`config.mk`:
```
export PLATFORM = asap7
export DESIGN_NAME = alarm_clock_ctrl
export DESIGN_NICKNAME = d
export VERILOG_FILES = /design/src/rtl/alarm_clock_pkg.sv /design/src/rtl/clock_time_counter.sv /design/src/rtl/alarm_clock_ctrl.sv
export SDC_FILE = /design/constraint.sdc
export NUM_CORES = 1
export LEC_CHECK = 0
export BUFFER_PORTS_ARGS = -buffer_cell BUFx4_ASAP7_75t_R
export CORE_ASPECT_RATIO = 1.25
export CORE_MARGIN = 1
export CORE_UTILIZATION = 35
export CORNER = TC
export DETAILED_ROUTE_END_ITERATION = 6
export PLACE_DENSITY_LB_ADDON = 0.12
export SLEW_MARGIN = 5
export SYNTH_ARGS = -nofsm -noshare
export SYNTH_HDL_FRONTEND = slang
export SYNTH_SLANG_ARGS = --single-unit
```
`constraint.sdc`:
```
# times in ps, capacitances in fF
create_clock -name clk -period 499 [get_ports clk]
set_input_delay 24.95 -clock clk [delete_from_list [all_inputs] [get_ports clk]]
set_output_delay 24.95 -clock clk [all_outputs]
set_load 0.5 [all_outputs]
```
`src/rtl/alarm_clock_pkg.sv`:
```
// Shared types and constants for the alarm clock controller.
// Also holds the minute-addition helper used by the ALARM_SNOOZE_EN snooze path.
package alarm_clock_pkg;

  localparam int HOUR_W = 5;
  localparam int MIN_W  = 6;

  localparam logic [HOUR_W-1:0] HOUR_MAX = 5'd23;
  localparam logic [MIN_W-1:0]  MIN_MAX  = 6'd59;
  localparam logic [MIN_W-1:0]  SEC_MAX  = 6'd59;

  typedef enum logic [1:0] {
    MODE_RUN       = 2'b00,
    MODE_SET_TIME  = 2'b01,
    MODE_SET_ALARM = 2'b10
  } mode_e;

  typedef struct packed {
    logic [HOUR_W-1:0] hour;
    logic [MIN_W-1:0]  min;
  } hm_t;

  // Adds k minutes (k <= 59) with carry into the hour, wrapping at midnight.
  function automatic hm_t add_minutes(input hm_t t, input logic [MIN_W-1:0] k);
    logic [MIN_W:0] sum;
    hm_t            r;
    sum = {1'b0, t.min} + {1'b0, k};
    r   = t;
    if (sum > {1'b0, MIN_MAX}) begin
      r.min  = MIN_W'(sum - 7'd60);
      r.hour = (t.hour == HOUR_MAX) ? '0 : t.hour + 5'd1;
    end else begin
      r.min = sum[MIN_W-1:0];
    end
    return r;
  endfunction

endpackage

```
`src/rtl/clock_time_counter.sv`:
```
// HH:MM:SS time-of-day registers with a tick carry chain and manual field increments.
// zero_sec pulses for one cycle after a tick rolls seconds over to zero.
module clock_time_counter
  import alarm_clock_pkg::*;
(
  input  logic              clk,
  input  logic              rst,
  input  logic              tick_en,
  input  logic              inc_hour,
  input  logic              inc_min,
  output logic [HOUR_W-1:0] hour,
  output logic [MIN_W-1:0]  min,
  output logic [MIN_W-1:0]  sec,
  output logic              zero_sec
);

  // NOTE: state registers use non-blocking assignments so every update sees pre-edge values.
  always_ff @(posedge clk) begin
    if (rst) begin
      hour     <= '0;
      min      <= '0;
      sec      <= '0;
      zero_sec <= 1'b0;
    end else begin
      zero_sec <= 1'b0;
      if (tick_en) begin
        if (sec == SEC_MAX) begin
          sec      <= '0;
          zero_sec <= 1'b1;
          if (min == MIN_MAX) begin
            min  <= '0;
            hour <= (hour == HOUR_MAX) ? '0 : hour + 5'd1;
          end else begin
            min <= min + 6'd1;
          end
        end else begin
          sec <= sec + 6'd1;
        end
      end else begin
        // Manual edits never carry and never raise zero_sec, so they cannot ring.
        if (inc_hour) hour <= (hour == HOUR_MAX) ? '0 : hour + 5'd1;
        if (inc_min) begin
          min <= (min == MIN_MAX) ? '0 : min + 6'd1;
          sec <= '0;
        end
      end
    end
  end

endmodule

```
`src/rtl/alarm_clock_ctrl.sv`:
```
// Alarm clock sequencer: mode FSM, alarm registers, ring control and display mux.
// Define ALARM_SNOOZE_EN to build the snooze target registers and btn_snooze handling.
module alarm_clock_ctrl
  import alarm_clock_pkg::*;
#(
  parameter int RING_TIMEOUT_S = 60,
  parameter int SNOOZE_MIN     = 9
) (
  input  logic              clk,
  input  logic              rst,
  input  logic              tick_1hz,
  input  logic              btn_mode,
  input  logic              btn_hour,
  input  logic              btn_min,
  input  logic              btn_alarm,
  input  logic              btn_snooze,
  output logic [HOUR_W-1:0] disp_hour,
  output logic [MIN_W-1:0]  disp_min,
  output logic [MIN_W-1:0]  disp_sec,
  output logic [1:0]        mode,
  output logic              alarm_armed,
  output logic              alarm_ring,
  output logic              blink
);

  localparam logic [7:0] RING_LIMIT = 8'(RING_TIMEOUT_S);

  mode_e             mode_q, mode_d;
  logic [HOUR_W-1:0] t_hour, al_hour, cmp_hour;
  logic [MIN_W-1:0]  t_min, t_sec, al_min, cmp_min;
  logic              zero_sec, tick_en, set_hour, set_min, al_inc_hour, al_inc_min;
  logic              armed_q, ring_q, blink_q, match_hit, ring_start, snooze_req;
  logic [7:0]        ring_cnt;

  // NOTE: mode_d gets its default first so no path through the case leaves it unassigned.
  always_comb begin
    mode_d = mode_q;
    case (mode_q)
      MODE_RUN:       if (btn_mode) mode_d = MODE_SET_TIME;
      MODE_SET_TIME:  if (btn_mode) mode_d = MODE_SET_ALARM;
      MODE_SET_ALARM: if (btn_mode) mode_d = MODE_RUN;
      default:        mode_d = MODE_RUN;
    endcase
  end

  always_ff @(posedge clk) begin
    if (rst) begin
      mode_q  <= MODE_RUN;
      blink_q <= 1'b1;
    end else begin
      mode_q <= mode_d;
      if (mode_d != mode_q || mode_q == MODE_RUN) blink_q <= 1'b1;
      else if (tick_1hz)                          blink_q <= ~blink_q;
    end
  end

  // A mode change in the same cycle suppresses the field buttons.
  assign tick_en     = tick_1hz && (mode_q != MODE_SET_TIME);
  assign set_hour    = btn_hour && !btn_mode && (mode_q == MODE_SET_TIME);
  assign set_min     = btn_min  && !btn_mode && (mode_q == MODE_SET_TIME);
  assign al_inc_hour = btn_hour && !btn_mode && (mode_q == MODE_SET_ALARM);
  assign al_inc_min  = btn_min  && !btn_mode && (mode_q == MODE_SET_ALARM);

  clock_time_counter u_time (
    .clk      (clk),
    .rst      (rst),
    .tick_en  (tick_en),
    .inc_hour (set_hour),
    .inc_min  (set_min),
    .hour     (t_hour),
    .min      (t_min),
    .sec      (t_sec),
    .zero_sec (zero_sec)
  );

  always_ff @(posedge clk) begin
    if (rst) begin
      al_hour <= '0;
      al_min  <= '0;
    end else begin
      if (al_inc_hour) al_hour <= (al_hour == HOUR_MAX) ? '0 : al_hour + 5'd1;
      if (al_inc_min)  al_min  <= (al_min  == MIN_MAX)  ? '0 : al_min + 6'd1;
    end
  end

`ifdef ALARM_SNOOZE_EN
  logic snz_pend;
  hm_t  snz_tgt;

  assign snooze_req = btn_snooze && ring_q && !btn_alarm;
  assign cmp_hour   = snz_pend ? snz_tgt.hour : al_hour;
  assign cmp_min    = snz_pend ? snz_tgt.min  : al_min;

  always_ff @(posedge clk) begin
    if (rst) begin
      snz_pend <= 1'b0;
      snz_tgt  <= '0;
    end else if ((btn_alarm && !ring_q && armed_q) || al_inc_hour || al_inc_min) begin
      snz_pend <= 1'b0;
    end else if (snooze_req) begin
      snz_pend <= 1'b1;
      snz_tgt  <= add_minutes('{hour: t_hour, min: t_min}, MIN_W'(SNOOZE_MIN));
    end else if (ring_start) begin
      snz_pend <= 1'b0;
    end
  end
`else
  logic unused_snooze;
  assign unused_snooze = btn_snooze;
  assign snooze_req    = 1'b0;
  assign cmp_hour      = al_hour;
  assign cmp_min       = al_min;
`endif

  assign match_hit  = zero_sec && armed_q && (mode_q != MODE_SET_TIME) &&
                      (t_hour == cmp_hour) && (t_min == cmp_min);
  assign ring_start = !btn_alarm && !snooze_req && !ring_q && match_hit;

  // btn_alarm outranks snooze, which outranks the timeout.
  always_ff @(posedge clk) begin
    if (rst) begin
      armed_q  <= 1'b0;
      ring_q   <= 1'b0;
      ring_cnt <= '0;
    end else if (btn_alarm) begin
      if (ring_q) begin
        ring_q   <= 1'b0;
        armed_q  <= 1'b0;
        ring_cnt <= '0;
      end else begin
        armed_q <= ~armed_q;
      end
    end else if (snooze_req) begin
      ring_q   <= 1'b0;
      ring_cnt <= '0;
    end else if (ring_q) begin
      if (tick_1hz) begin
        if (ring_cnt == RING_LIMIT - 8'd1) begin
          ring_q   <= 1'b0;
          ring_cnt <= '0;
        end else begin
          ring_cnt <= ring_cnt + 8'd1;
        end
      end
    end else if (ring_start) begin
      ring_q   <= 1'b1;
      ring_cnt <= '0;
    end
  end

  assign disp_hour   = (mode_q == MODE_SET_ALARM) ? al_hour : t_hour;
  assign disp_min    = (mode_q == MODE_SET_ALARM) ? al_min  : t_min;
  assign disp_sec    = (mode_q == MODE_SET_ALARM) ? '0      : t_sec;
  assign mode        = mode_q;
  assign alarm_armed = armed_q;
  assign alarm_ring  = ring_q;
  assign blink       = blink_q;

endmodule

```
==> reports/qor.txt, run 1 <==
status = complete, no violations
unrepaired setup endpoints after global routing = false
CTS sink count = 42
M2 Wirelength = 295 um
remaining antenna violation count = 0
vias in the first global route = 2462
slowest stage delay, CP = 89 ps
Via density = 6.48
global-route wire length before repair = 1.18 mm
overall die width = 11.0 um
DR iter-0 viols = 57
clock buffer count from CTS = 5
max-cap viol count = 0
GP Congestion = 0.554
register area share after synthesis = 0.344
Final Hold Fails = 0
All-Layer GR Usage = 0.0628
Final Max Tran Viols = 0
Post-CTS Setup Repair Bufs = 0
Crit path top cell by count = OR4x1
DR DRC count = 0
share of cells above drive strength 1 = 0.317
Syn-to-layout area delta = 14.2%
Core ar. = 99.2 sq um
Slowest cell on crit path = DFFHQNx1
crit path launch type = flip-flop
top-count cell post-synth = DFFHQNx1
Yosys warning count = 1
Placed Area = 39.8 sq um
Layout Nets = 323
TritonCTS clock tree = built
ys flop type = DFFHQNx1
top cell type's share of synthesized area = 0.344
leak pwr = 39.2 nW
Post-Synthesis Net Count = 299
Port-buffer cells = 28
Clock Latency Late Sink = 58 ps
Finished Layout Cells = 397
Post-Synthesis Cells = 291
drt pass-1 iters = 3
Final Power = 0.182 mW
remaining global-route overflow = 0
top cells by area, synth = DFFHQNx1, AND3x1, OR3x1
routed vias = 2572
maximum vdd drop = 1410 uV
Hold Crit Class = primary input to flip-flop
Critical Path Fanout Max = 14
Clock Path Buffers = 2
final worst path period need = 365 ps
CTS clk-pin slew, worst paths = 23 ps
routed len/inst = 1.83 um
Distinct cells, synth = 34
Max Freq = 2740 MHz
Ant. Diodes = 0
synthesis-stage register bit count = 42
crit end category = flip-flop
fin area = 40.6 sq um
FP Rows = 41
routed wl M4 = 37 um
final setup vio count = 0
Initial Utilization = 0.359
ys async rst share = 0
CP Data Required Time = 543 ps
largest area contributor in the netlist = DFFHQNx1
Mapped Avg Cell Area = 0.122 sq um
die area = 146 sq um
Setup CP Type = flip-flop to flip-flop
M3 wire length = 373 um
Hold WS = 4.96 ps
setup TNS = 0 ps
H-tree levels = 2
Post-DP HPWL = 534 um
pwr dens = 4470 mW/mm^2
period utilisation layout = 0.731
pin count of the biggest net entering global routing = 31
Final Skew = 3.20 ps
Worst Path Arrival = 409 ps
dpl cells = 388
critical path cell sequence = INVx2, NAND2x1, OR4x1, OR3x1, OR4x1, AOI21x1
Synth top cells by count = DFFHQNx1, INVx1, AND3x1, OR3x1, NAND2x1
Total Wirelength = 727 um
slew of the pin with the lowest slew margin = 202 ps
area of the mapped netlist = 35.6 sq um
slew margin rel. = 0.370
IO Count = 30
clk root buf = BUFx4
Die Ht = 13.3 um
flip-flops by register name (all words and copies together) (netlist names):
register and cells:
ring_cnt 8, al_hour 5, u_time.zero_sec 1, u_time.sec 6
blink 1, mode 2, al_min 6, alarm_armed 1
alarm_ring 1, u_time.min 6, u_time.hour 5
kinds of logic after synthesis:
kind of cell,after synthesis,synth area share
compound gates,69,0.218
xor+xnor,15,0.0680
simple gates,116,0.296
flops,42,0.344
buf+inv,49,0.0738
where the power goes:
| group | total (mW) | leakage, nW | switching, mW | internal [mW] |
|---|---|---|---|---|
| sequential | 0.104 | 9.21 | 0.00271 | 0.101 |
| combinational | 0.0239 | 29.3 | 0.0110 | 0.0129 |
| clock | 0.0541 | 0.733 | 0.0319 | 0.0222 |
metal layers:
layer,vias to the layer above,share of wire,global-route usage
M4,24,0.051,0.0198
M5,0,0.026,0.0198
M1,1042,-,-
M3,73,0.51,0.131
M2,1433,0.41,0.134
M6,0,0,0
M7,-,0,0
cell usage in the layout, fill, tap and decap left out, types with 3 or more instances in the layout:
cell type	count
DFFHQNx1	42
INVx1	33
BUFx4	33
AND3x1	24
OR3x1	20
NAND2x1	18
OA21x2	17
AO21x1	16
NOR2x1	15
AND2x2	13
AOI21x1	11
XOR2x2	10
OR2x2	9
OR4x1	8
OAI21x1	8
AO32x1	6
XNOR2x2	4
BUFx2	4
OR5x1	3
stage by stage:
| step | util | setup slack, ps |
|---|---|---|
| 5_1_grt | 0.409 | 121 |
| 3_3_place_gp | 0.401 | 138 |
| 3_5_place_dp | 0.401 | 134 |
| 6_report | 0.409 | 134 |
| 2_1_floorplan | - | 198 |
| 4_1_cts | 0.409 | 135 |
path summary, 6_finish.rpt:
check | from | endpoint | slack [ps] | cells past startpoint
setup / recovery | mode[1] | al_min[5] | 134 | 6
hold / removal | tick_1hz | blink | 5 | 2
setup reg to reg | mode[1] | al_min[5] | 134 | 6
hold reg to reg | blink | blink | 66 | 1
area by class of cell:
| type | count | area (sq um) |
|---|---|---|
| sequential | 42 | 12.2 |
| clock buffer | 7 | 0.656 |
| fill | 552 | 58.6 |
| inverter | 36 | 1.63 |
| timing repair buffer | 30 | 3.00 |
| multi-input combinational | 200 | 20.7 |
| tap | 82 | 2.39 |
worst max-delay path, delay by kind of cell (launching register included):
family | cells | cell delay [ps]
AOI/OAI and AO/OA | 1 | 13
buffers and inverters | 1 | 37
DFF | 1 | 89
and+or+nand+nor | 4 | 210
timing repair:
action	4_1_cts	5_1_grt
resized for setup	0	0
hold endpoints to repair	4	0
hold buffers	2	0
(Power assumes the default switching activity.)
==> inputs of run 2 (changes only) <==
==> constraint.sdc (replaced) <==
# times in ps, capacitances in fF
create_clock -name clk -period 360 [get_ports clk]
set_input_delay 18 -clock clk [delete_from_list [all_inputs] [get_ports clk]]
set_output_delay 18 -clock clk [all_outputs]
set_load 0.5 [all_outputs]
==> run 2 against run 1 <==
First-iteration DRC count down 33%. Wire length up 0.14%. Power up 52%. Combinational power up 46%. Sequential share of layout area down 0.79 points. Critical path type unchanged. Worst setup slack worse by 90 ps. Highest routed layer unchanged.
==> reports/qor.txt, run 2 (same netlist as run 1, synthesis figures left out) <==
TritonCTS clock tree = built
CP Data Required Time = 405 ps
Total Wirelength = 728 um
CTS clk-pin slew, worst paths = 25 ps
Top reg by flops = ring_cnt
H-tree levels = 2
pwr dens = 6600 mW/mm^2
Die Ht = 13.3 um
Initial Utilization = 0.359
global-route wire length before repair = 1.17 mm
Reg area = 12.2 sq um
DR DRC count = 0
IO Count = 30
die area = 146 sq um
Setup CP Type = flip-flop to flip-flop
max FFs per register = 8
routed vias = 2516
routed len/inst = 1.79 um
clock buffer count from CTS = 5
commonest non-fill, non-tap cell in the layout = DFFHQNx1
leak pwr = 41.2 nW
drt pass-1 iters = 3
overall die width = 11.0 um
Final Power = 0.275 mW
crit end category = flip-flop
Critical Path Fanout Max = 10
Layout Nets = 332
CTS sink count = 42
Via density = 6.18
Max Freq = 3170 MHz
WP buf/inv = 1
Clock Latency Late Sink = 58 ps
# fillers = 545
Clock Path Buffers = 2
max-cap viol count = 0
period utilisation layout = 0.876
All-Layer GR Usage = 0.0624
CP delay by family, top = simple AND/OR/NAND/NOR gates
Final Hold Fails = 0
Finished Layout Cells = 407
Slowest cell on crit path = DFFHQNx1
FP Rows = 41
slew of the pin with the lowest slew margin = 108 ps
Port-buffer cells = 28
final setup vio count = 0
Worst Path Arrival = 361 ps
Final Skew = 3.33 ps
multi-input logic area = 20.7 sq um
Final Max Tran Viols = 0
remaining global-route overflow = 0
share of cells above drive strength 1 = 0.338
slew margin rel. = 0.664
Core ar. = 99.2 sq um
vias in the first global route = 2391
dpl cells = 395
post-CTS resize count = 0
clk root buf = BUFx4
status = complete, no violations
Syn-to-layout area delta = 17.3%
pin count of the biggest net entering global routing = 17
GP Congestion = 0.545
Hold WS = 4.30 ps
setup TNS = 0 ps
remaining antenna violation count = 0
crit path launch type = flip-flop
final worst path period need = 315 ps
Post-DP HPWL = 557 um
most frequent cells in the layout = DFFHQNx1, INVx1, BUFx4
unrepaired setup endpoints after global routing = false
DR iter-0 viols = 38
maximum vdd drop = 1640 uV
Ant. Diodes = 0
critical path cell sequence = INVx3, AO21x2, OA21x2, OR4x2, OR3x1, AOI21x1
Hold Crit Class = primary input to flip-flop
slowest stage delay, CP = 89 ps
==> run 2: timing repair <==
item	4_1_cts	5_1_grt
endpoints found under the hold margin	11	1
hold buffers	3	1
setup buffers	0	0
==> run 2: routing by layer <==
metal	vias up	wire length, um	track usage
M2	1370	306	0.137
M6	0	0	0
M4	22	31	0.0159
M1	1062	-	-
M3	62	369	0.130
M7	-	0	0
M5	0	20	0.0195
==> run 2: area by class of cell <==
class                   count  area share
flip-flops and latches     42       0.294
inverters                  36      0.0391
clock inverters             1     0.00175
repair buffers             39      0.0901
well taps                  82      0.0573
multi-input cells         200       0.496
clock buffers               7      0.0220
==> run 2: metrics by stage <==
| stage | setup slack, ps | util | area, sq um |
|---|---|---|---|
| after global placement | 43.5 | 0.408 | 40.4 |
| after CTS | 44.6 | 0.420 | 41.7 |
| final | 44.6 | 0.421 | 41.7 |
| after detailed placement | 43.4 | 0.408 | 40.4 |
| after global routing | 34.9 | 0.421 | 41.7 |
| after floorplan | 58.9 | - | 35.6 |
==> run 2: worst paths after layout <==
kind	start	to	slack, ps	cells after the start
hold / removal	btn_min	al_min[0]	4	3
setup reg to reg	mode[0]	u_time.min[5]	45	6
setup / recovery	mode[0]	u_time.min[5]	45	6
hold reg to reg	blink	blink	65	1
==> run 2: power by group <==
| group | internal [mW] | leakage (nW) | total (mW) | switching, mW |
|---|---|---|---|---|
| Combinational | 0.0188 | 30.7 | 0.0350 | 0.0161 |
| Clock | 0.0495 | 1.29 | 0.0973 | 0.0478 |
| Sequential | 0.140 | 9.21 | 0.143 | 0.00309 |
| Total | 0.208 | 41.2 | 0.275 | 0.0670 |
==> run 2: worst reg2reg max path: stages (launching register included) <==
cell      delay (ps)
DFFHQNx1          89
INVx3             31
AO21x2            42
OA21x2            36
OR4x2             59
OR3x1             35
AOI21x1           13
==> inputs of run 3 (changes only) <==
--- a/config.mk
+++ b/config.mk
@@ -10,6 +10,7 @@
 export CORE_MARGIN = 1
 export CORE_UTILIZATION = 35
 export CORNER = TC
+export CTS_BUF_LIST = BUFx8_ASAP7_75t_R
 export DETAILED_ROUTE_END_ITERATION = 6
 export PLACE_DENSITY_LB_ADDON = 0.12
 export SLEW_MARGIN = 5
==> run 3 against run 2 <==
Wire length did not move. Flip-flop and latch count is the same. Clock skew is 0.36 ps lower. Final cell count fell by 0.74%. Global-route usage barely moved. Largest power group unchanged. Worst setup slack gained 1.2 ps.
==> reports/qor.txt, run 3 (same netlist as run 1, synthesis figures left out) <==
Layout Nets = 329
clk root buf = BUFx8
slew margin rel. = 0.671
global-route wire length before repair = 1.17 mm
Syn-to-layout area delta = 16.9%
Hold Crit Class = primary input to flip-flop
pwr dens = 6690 mW/mm^2
routed wl M4 = 30 um
H-tree levels = 2
Clock Path Buffers = 2
Place WS = 43.4 ps
Slowest cell on crit path = DFFHQNx1
remaining global-route overflow = 0
Placed Area = 40.4 sq um
routed len/inst = 1.80 um
Final Power = 0.278 mW
Final Max Tran Viols = 0
Max Freq = 3180 MHz
drt pass-1 iters = 4
Final Hold Fails = 0
TritonCTS clock tree = built
post-route setup slack = 45.8 ps
dpl cells = 395
Sw Share = 0.247
crit path launch type = flip-flop
CP Data Required Time = 396 ps
die area = 146 sq um
slew of the pin with the lowest slew margin = 105 ps
GP Congestion = 0.545
Ant. Diodes = 0
max-cap viol count = 0
Post-DP HPWL = 557 um
Final Skew = 2.96 ps
Net Switching = 0.0688 mW
crit end category = flip-flop
Comb pwr share = 0.124
final worst path period need = 314 ps
status = complete, no violations
Clock Latency Late Sink = 50 ps
pin count of the biggest net entering global routing = 17
M2 Wirelength = 308 um
slowest stage delay, CP = 86 ps
remaining antenna violation count = 0
commonest non-fill, non-tap cell in the layout = DFFHQNx1
DR DRC count = 0
reg2reg setup slack = 46 ps
critical path cell sequence = INVx3, AO21x2, OA21x2, OR4x2, OR3x1, AOI21x1
Finished Layout Cells = 404
Port-buffer cells = 28
CTS sink count = 42
Worst Path Arrival = 350 ps
Worst Setup SP = mode[0]
Setup CP Type = flip-flop to flip-flop
R2R Path End = u_time.min[5]
Worst Reg-to-Reg Cells = 6
Seq pwr share = 0.518
DR iter-0 viols = 38
fin area = 41.6 sq um
Total Wirelength = 728 um
Core ar. = 99.2 sq um
Critical Path Fanout Max = 10
Die Ht = 13.3 um
Initial Utilization = 0.359
maximum vdd drop = 2360 uV
final setup vio count = 0
Post-CTS Setup Repair Bufs = 0
share of cells above drive strength 1 = 0.332
period utilisation layout = 0.873
leak pwr = 41.1 nW
overall die width = 11.0 um
most frequent cells in the layout = DFFHQNx1, INVx1, BUFx4
reg-to-reg critical path startpoint = mode[0]
routed vias = 2500
Via density = 6.19
HP Start = rst
M3 wire length = 368 um
unrepaired setup endpoints after global routing = false
FP Rows = 41
Top reg by flops = ring_cnt
max FFs per register = 8
All-Layer GR Usage = 0.0628
Hold EP = ring_cnt[0]
CTS clk-pin slew, worst paths = 18 ps
internal power = 0.209 mW
Hold Path Depth = 2
post-CTS resize count = 0
setup TNS = 0 ps
IO Count = 30
power share of the clock group = 0.358
vias in the first global route = 2387
clock buffer count from CTS = 5
run 3: changes by cell type in the layout (fill, tap and decap cells not counted):
cell,before,now
BUFx10,2,0
BUFx4,33,28
INVx2,2,4
BUFx8,0,5
BUFx2,4,1
run 3: stage by stage:
| stage | util | hold WS [ps] |
|---|---|---|
| detailed placement | 0.408 | 53.8 |
| CTS | 0.419 | 1.57 |
| floorplan | - | 24.2 |
| global placement | 0.408 | 53.2 |
| global route | 0.419 | 1.94 |
| finish | 0.419 | 0.600 |
run 3: cell type report:
class	instances	area (sq um)
Multi-Input combinational cell	200	20.7
Fill cell	546	57.6
Inverter	36	1.63
Tap cell	82	2.39
Sequential cell	42	12.2
Clock inverter	3	0.190
Timing Repair Buffer	36	3.54
Clock buffer	5	0.875
run 3: routing by layer:
metal / GRT usage / part of all wire
M3: 0.131 / 0.51
M7: 0 / 0
M6: 0 / 0
M4: 0.0159 / 0.041
M2: 0.136 / 0.42
M5: 0.0221 / 0.029
run 3: worst max path at each step:
stage,depth (start not counted),to
floorplan,6,u_time.min[5]
global placement,6,u_time.min[5]
detailed placement,6,u_time.min[5]
CTS,6,u_time.min[5]
global route,6,u_time.min[5]
finish,6,u_time.min[5]
run 3: what timing repair did:
| action | CTS | global route |
|---|---|---|
| hold endpoints to repair | 1 | 0 |
| endpoints found under the setup margin | 0 | 0 |
| hold buffers | 1 | 0 |
run 3: worst max-delay path, delay by kind of cell, from the launching register on:
family                 cells  cell delay (ps)
DFF                        1               86
buffers and inverters      1               30
and+or+nand+nor            2               93
AOI/OAI and AO/OA          3               90
run 3: power groups by stage:
stage / Sequential (mW) / Combinational (mW) / Clock (mW)
global route: 0.144 / 0.0366 / 0.107
CTS: 0.144 / 0.0349 / 0.102
finish: 0.144 / 0.0344 / 0.0996
global placement: 0.149 / 0.0346 / 0
detailed placement: 0.149 / 0.0346 / 0
floorplan: 0.148 / 0.0251 / 0
